[src/rtl/gray_debounce_decoder.sv]
// Synchronises and debounces an asynchronous Gray-coded switch bank, then commits the
// settled word and its binary equivalent with a one-cycle strobe.
module gray_debounce_decoder #(
    parameter int unsigned WIDTH     = 4,
    parameter int unsigned DB_CYCLES = 100000
) (
    input  logic             clk,
    input  logic             rst_n,
    input  logic [WIDTH-1:0] gray_in,
    output logic [WIDTH-1:0] bin_out,
    output logic [WIDTH-1:0] gray_stable,
    output logic             bin_valid,
    output logic             busy
);

    localparam int unsigned CNT_W = $clog2(DB_CYCLES + 1);
    localparam logic [CNT_W-1:0] CNT_LAST = CNT_W'(DB_CYCLES - 1);

    typedef enum logic [1:0] {
        IDLE   = 2'd0,
        COUNT  = 2'd1,
        COMMIT = 2'd2
    } state_e;

    state_e           state_q, state_d;
    logic [WIDTH-1:0] sync1_q, sync_q;
    logic [WIDTH-1:0] cand_q, cand_d;
    logic [CNT_W-1:0] cnt_q, cnt_d;
    logic [WIDTH-1:0] gray_stable_q, gray_stable_d;
    logic [WIDTH-1:0] bin_out_q, bin_out_d;
    logic             bin_valid_q, bin_valid_d;

    function automatic logic [WIDTH-1:0] gray2bin(input logic [WIDTH-1:0] g);
        logic [WIDTH-1:0] b;
        b[WIDTH-1] = g[WIDTH-1];
        for (int i = int'(WIDTH) - 2; i >= 0; i--) begin
            b[i] = b[i+1] ^ g[i];
        end
        return b;
    endfunction

    // Two-flop synchroniser; only sync_q is seen by the qualifier
    always_ff @(posedge clk or negedge rst_n) begin
        if (!rst_n) begin
            sync1_q <= '0;
            sync_q  <= '0;
        end else begin
            sync1_q <= gray_in;
            sync_q  <= sync1_q;
        end
    end

    always_ff @(posedge clk or negedge rst_n) begin
        if (!rst_n) begin
            state_q       <= IDLE;
            cand_q        <= '0;
            cnt_q         <= '0;
            gray_stable_q <= '0;
            bin_out_q     <= '0;
            bin_valid_q   <= 1'b0;
        end else begin
            state_q       <= state_d;
            cand_q        <= cand_d;
            cnt_q         <= cnt_d;
            gray_stable_q <= gray_stable_d;
            bin_out_q     <= bin_out_d;
            bin_valid_q   <= bin_valid_d;
        end
    end

    // Qualification: any change of the candidate restarts the count; return to the
    // committed value abandons the candidate without a strobe
    always_comb begin
        state_d       = state_q;
        cand_d        = cand_q;
        cnt_d         = cnt_q;
        gray_stable_d = gray_stable_q;
        bin_out_d     = bin_out_q;
        bin_valid_d   = 1'b0;
        case (state_q)
            IDLE: begin
                if (sync_q != gray_stable_q) begin
                    cand_d  = sync_q;
                    cnt_d   = '0;
                    state_d = COUNT;
                end
            end
            COUNT: begin
                if (sync_q == gray_stable_q) begin
                    state_d = IDLE;
                end else if (sync_q != cand_q) begin
                    cand_d = sync_q;
                    cnt_d  = '0;
                end else if (cnt_q == CNT_LAST) begin
                    state_d = COMMIT;
                end else begin
                    cnt_d = cnt_q + CNT_W'(1);
                end
            end
            COMMIT: begin
                gray_stable_d = cand_q;
                bin_out_d     = gray2bin(cand_q);
                bin_valid_d   = 1'b1;
                state_d       = IDLE;
            end
            default: state_d = IDLE;
        endcase
    end

    assign bin_out     = bin_out_q;
    assign gray_stable = gray_stable_q;
    assign bin_valid   = bin_valid_q;
    assign busy        = (state_q == COUNT) || (state_q == COMMIT);

endmodule
[config.mk]
export PLATFORM = ihp-sg13g2
export DESIGN_NAME = gray_debounce_decoder
export DESIGN_NICKNAME = d
export VERILOG_FILES = /design/src/rtl/gray_debounce_decoder.sv
export SDC_FILE = /design/constraint.sdc
export NUM_CORES = 1
export LEC_CHECK = 0
export BUFFER_PORTS_ARGS = -buffer_cell sg13g2_buf_2
export CAP_MARGIN = 20
export CORE_MARGIN = 30
export CORE_UTILIZATION = 50
export CTS_CLUSTER_DIAMETER = 200
export DETAILED_ROUTE_END_ITERATION = 10
export GPL_TIMING_DRIVEN = 0
export PLACE_DENSITY = 0.83
export SLEW_MARGIN = 10
export SYNTH_ARGS = -nofsm -noshare
export SYNTH_HDL_FRONTEND = slang
export SYNTH_SLANG_ARGS = --single-unit
[constraint.sdc]
create_clock -name clk -period 3.1 [get_ports clk]
set_input_delay 0.775 -clock clk [delete_from_list [all_inputs] [get_ports clk]]
set_output_delay 0.775 -clock clk [all_outputs]
set_load 0.02 [all_outputs]
# [Word level (Yosys, flattened, before mapping)]
# Cells that the tools add are included.
# Widths: inputs -> output; s select.
[word_totals] reg_bits=40 output_inout_bits=10 word_cells=45
[classes] n_addsub=1 n_eq_ne=12 mux=15 bitwise=3 reduce_logical=6
[ops] operator="$mux 17" n=4
[ops] operator="$pmux 17 s2" n=1
[ops] operator="$add 17x1->17 const B" n=1
[ops] operator="$eq 17x17->1 const B" n=1
[ops] operator="$mux 4" n=3
[ops] operator="$ne 3x3->1 const B" n=3
[ops] operator="$mux 2" n=4
[ops] operator="$ne 4x4->1" n=2
[ops] operator="$pmux 4 s2" n=1
[ops] operator="$reduce_and 4->1" n=2
[ops] operator="$ne 2x2->1 const B" n=3
[ops] operator="$eq 4x4->1" n=1
[ops] operator="$pmux 2 s2" n=1
[ops] operator="$reduce_and 3->1" n=1
[ops] operator="$xor 1x1->1" n=3
[ops] operator="$eq 2x1->1 const B" n=1
[ops] operator="$eq 2x2->1 const B" n=1
[ops] operator="$logic_not 2->1" n=1
[ops] operator="$reduce_bool 2->1" n=1
[ops] operator="$logic_or 1x1->1" n=1
[ops] operator="$mux 1" n=1

# [Longest topological paths before layout]
[depth] depth_word=5 mapped_depth=6

# [Least setup slack after synthesis]
# OpenSTA, ideal clock, no wires.
[synth_path] path_type="reg-to-output" startpoint="register state_q[1]" endpoint="output port busy" arrival_time_ps=570 t_required_ps=2325 path_slack_ps=1755 path_stages_with_launch=3 path_buffers=1 path_cell_list="dfrbpq_1 buf_1 xor2_1"
[synth_between] elab_chain_len=2 elab_cells_between_ends=3
[synth_lines] item="start, declared" line="25" text="state_e state_q, state_d;"
[synth_lines] item="start signal, assigned" line="62" text="state_q <= state_d;"
[synth_lines] item="$eq 2x1->1 or $eq 2x2->1 (tied branches)" line="113" text="assign busy = (state_q == COUNT) || (state_q == COMMIT);"
[synth_lines] item="$logic_or 1x1->1 *" line="113"
[synth_lines] item="end, declared" line="13" text="output logic busy"
# Every way passes the cells marked *; elsewhere a longest branch is shown, timed or not.

# [Worst setup path after layout]
# Same ends and word-level chain as after synthesis.

==> impl_metrics.env <==
export IMPL_drt_total_wl_mm=5.238
export IMPL_min_delay_path_class="flop to flop"
export IMPL_grt_max_degree=9
export IMPL_cp_arrival_ns=1.02
export IMPL_netSwitchingPower_uw=136.8
export IMPL_timing_final_crit_share_pct=57.76
export IMPL_yosysSeqAreaShare_pct=56.46
export IMPL_n_tap_cell=0
export IMPL_wl_metal4_um=98
export IMPL_drive_gt1_share_pct=15.24
export IMPL_clock_path_buffers=2
export IMPL_ys_warn_count=1
export IMPL_area_growth_pct=10.40
export IMPL_ios=16
export IMPL_crit_chain="buf_1 -> buf_1 -> xor2_1 -> buf_2"
export IMPL_postSynthCellCount=174
export IMPL_dieWidth_um=142.3
export IMPL_totalNegativeSetupSlack_ns=0
export IMPL_crit_slowest_cell="dfrbpq_1"
export IMPL_cts_setup_buffers=0
export IMPL_final_nets=217
export IMPL_clkTransAtPathRegs_ns=0.04
export IMPL_path_buf_inv=3
export IMPL_rsz0062_at_grt="false"
export IMPL_wl_per_cell_um=24.94
export IMPL_synth_common_cells="39 x dfrbpq_1, 20 x nor2_1, 14 x xnor2_1"
export IMPL_path_common_cell="buf_1"
export IMPL_cp_start_kind="flop"
export IMPL_p_seq_share_pct=72.9
export IMPL_status="completed"
export IMPL_clockRootBuffer="buf_4"
export IMPL_insertedDiodeCount=0
export IMPL_clk_latency_ns=0.23
export IMPL_cp_max_fo=8
export IMPL_hold_violations=0
export IMPL_slew_violations=0
export IMPL_antenna_found_initial=0
export IMPL_cp_required_ns=2.32
export IMPL_power_density_nw_per_um2=252.7
export IMPL_cap_violations=0
export IMPL_finalSetupViolCount=0
export IMPL_multi_input_area_um2=1381
export IMPL_worst_slew_pin_slew_ns=0.4020
export IMPL_comb_power_share_pct=4.3
export IMPL_drt_pass1_iter_count=4
export IMPL_wirelength_metal2_mm=2.476
export IMPL_dp_hpwl_mm=3.947
export IMPL_sw_frac_of_total_pct=14.49
export IMPL_ir_drop_uv=1698
export IMPL_ctsHoldBuffers=0
export IMPL_drv_fanout=0
export IMPL_syn_area_um2=3384
export IMPL_grt_pass1_vias=1377
export IMPL_p_int_uw=807.1
export IMPL_die_h_um=142.3
export IMPL_grtUsageTotal_pct=3.783
export IMPL_vias=1327
export IMPL_critPathTopFamily="buffers and inverters"
export IMPL_yosys_area_top_type="dfrbpq_1"
export IMPL_fin_hold_ws_ns=0.1931
export IMPL_synth_seq_cells=39
export IMPL_viasPerCell=6.319
export IMPL_postPlaceCellArea_um2=3600
export IMPL_cts_buffers=9
export IMPL_ctsResizeCount=0
export IMPL_worst_clock_skew_ns=0.008089
export IMPL_fin_area_um2=3736
export IMPL_portBuffers=15
export IMPL_cts_tree="done"
export IMPL_end_kind="primary output"
export IMPL_cts_sinks=39
export IMPL_ff_latch_area_um2=1911
export IMPL_syn_nets=180
export IMPL_ys_flop_type="dfrbpq_1"
export IMPL_core_area_um2=6477
export IMPL_synth_area_per_cell_um2=19.45
export IMPL_cpPeakStageDelay_ns=0.22
export IMPL_start_util_pct=52.24
export IMPL_final_antenna_net_count=0
export IMPL_grt_ovfl_total=0
export IMPL_relSlewSlack_pct=83.97
export IMPL_p_leak_uw=0.1897
export IMPL_max_freq_mhz=558.5
export IMPL_htreeDepth=3
export IMPL_period_minus_slack_ns=1.791
export IMPL_metal3WireLength_mm=2.662
export IMPL_drtIter0Drc=48
export IMPL_critical_path_class="flop to primary output"
export IMPL_drc=0
export IMPL_die_area_um2=20240
export IMPL_fill_cells=342
export IMPL_synth_area_leaders="dfrbpq_1 56%, xnor2_1 6.0%, mux2_1 5.4%"
export IMPL_row_count=21
export IMPL_synth_distinct_cells=28
export IMPL_grt_pass1_wl_mm=8.359
export IMPL_yosysMostFrequentCell="dfrbpq_1"
export IMPL_gp_congestion=0.4860
export IMPL_yosysTopAreaCellShare_pct=56.46
export IMPL_clkPwrFrac_pct=22.7
-- metrics by stage --
step	worst slack, ns	utilization [%]	std cells	power (uW)
5_1_grt	1.231	57.68	210	974.0
3_5_place_dp	1.430	55.57	200	737.0
2_1_floorplan	1.755	-	174	720.2
3_3_place_gp	1.610	54.34	189	733.3
4_1_cts	1.299	57.68	210	950.7
6_report	1.309	57.68	210	944.1
-- area by class of cell --
| cell class | instances | area share, % |
|---|---|---|
| multi-input combinational | 123 | 36.96 |
| clock buffer | 9 | 3.497 |
| timing repair buffer | 26 | 5.780 |
| buffer | 6 | 1.603 |
| inverter | 6 | 0.8742 |
| sequential | 39 | 51.14 |
| clock inverter | 1 | 0.1457 |
-- final timing paths --
path | endpoint | startpoint | cells past startpoint | slack [ns]
max in group asynchronous | sync1_q[3]$_DFF_PN0_ | rst_n | 4 | 1.67
worst min-delay path | sync_q[3]$_DFF_PN0_ | sync1_q[3]$_DFF_PN0_ | 0 | 0.19
worst max-delay path | busy | state_q[1]$_DFFE_PN0P_ | 4 | 1.31
worst min register to register | sync_q[3]$_DFF_PN0_ | sync1_q[3]$_DFF_PN0_ | 0 | 0.19
min in group asynchronous | cnt_q[16]$_DFFE_PN0P_ | rst_n | 2 | 0.93
worst max register to register | cnt_q[0]$_DFFE_PN0P_ | sync_q[0]$_DFF_PN0_ | 8 | 1.49
-- power groups by stage --
stage	Combinational (uW)	Clock (uW)	Sequential, uW
after floorplan	24.9	0	695
after global placement	37.2	0	696
after CTS	40.9	221	688
after detailed placement	40.7	0	696
after global routing	45.2	240	689
final	40.7	215	689
-- placed cells by master, fill, tap and decap left out, types with 2 or more instances in the layout --
cell type	synthesis	routed
nand2_1	8	8
nand3_1	10	10
and2_1	4	4
nor4_2	2	2
nor2b_1	4	4
and3_1	2	2
nand3b_1	2	2
xnor2_1	14	14
nor2_1	20	20
nand4_1	5	5
buf_2	0	15
mux2_2	3	3
mux2_1	10	10
xor2_1	5	5
a21oi_1	5	5
buf_4	0	9
nor4_1	8	8
and4_1	2	2
inv_1	6	7
o21ai_1	7	7
nor3_1	6	6
buf_1	5	16
dfrbpq_1	39	39
-- flip-flops by register name, summed over array words and instances, names as in the netlist --
| signal | cells |
|---|---|
| sync1_q | 4 |
| bin_valid | 1 |
| bin_out | 3 |
| cand_q | 4 |
| gray_stable | 4 |
| state_q | 2 |
| cnt_q | 17 |
| sync_q | 4 |
-- kinds of logic after synthesis --
group           synth area share, %
buf+inv                       2.735
compound gates                3.646
mux                           7.131
flops                         56.46
simple gates                  21.88
xor+xnor                      8.150
-- per-layer routing --
metal   GRT usage, %  share of wire [%]
Metal2         8.237                 47
Metal3         6.999                 51
Metal4             0                1.9
Metal5             0                  0
No activity file was read; power rests on OpenSTA's default activity.
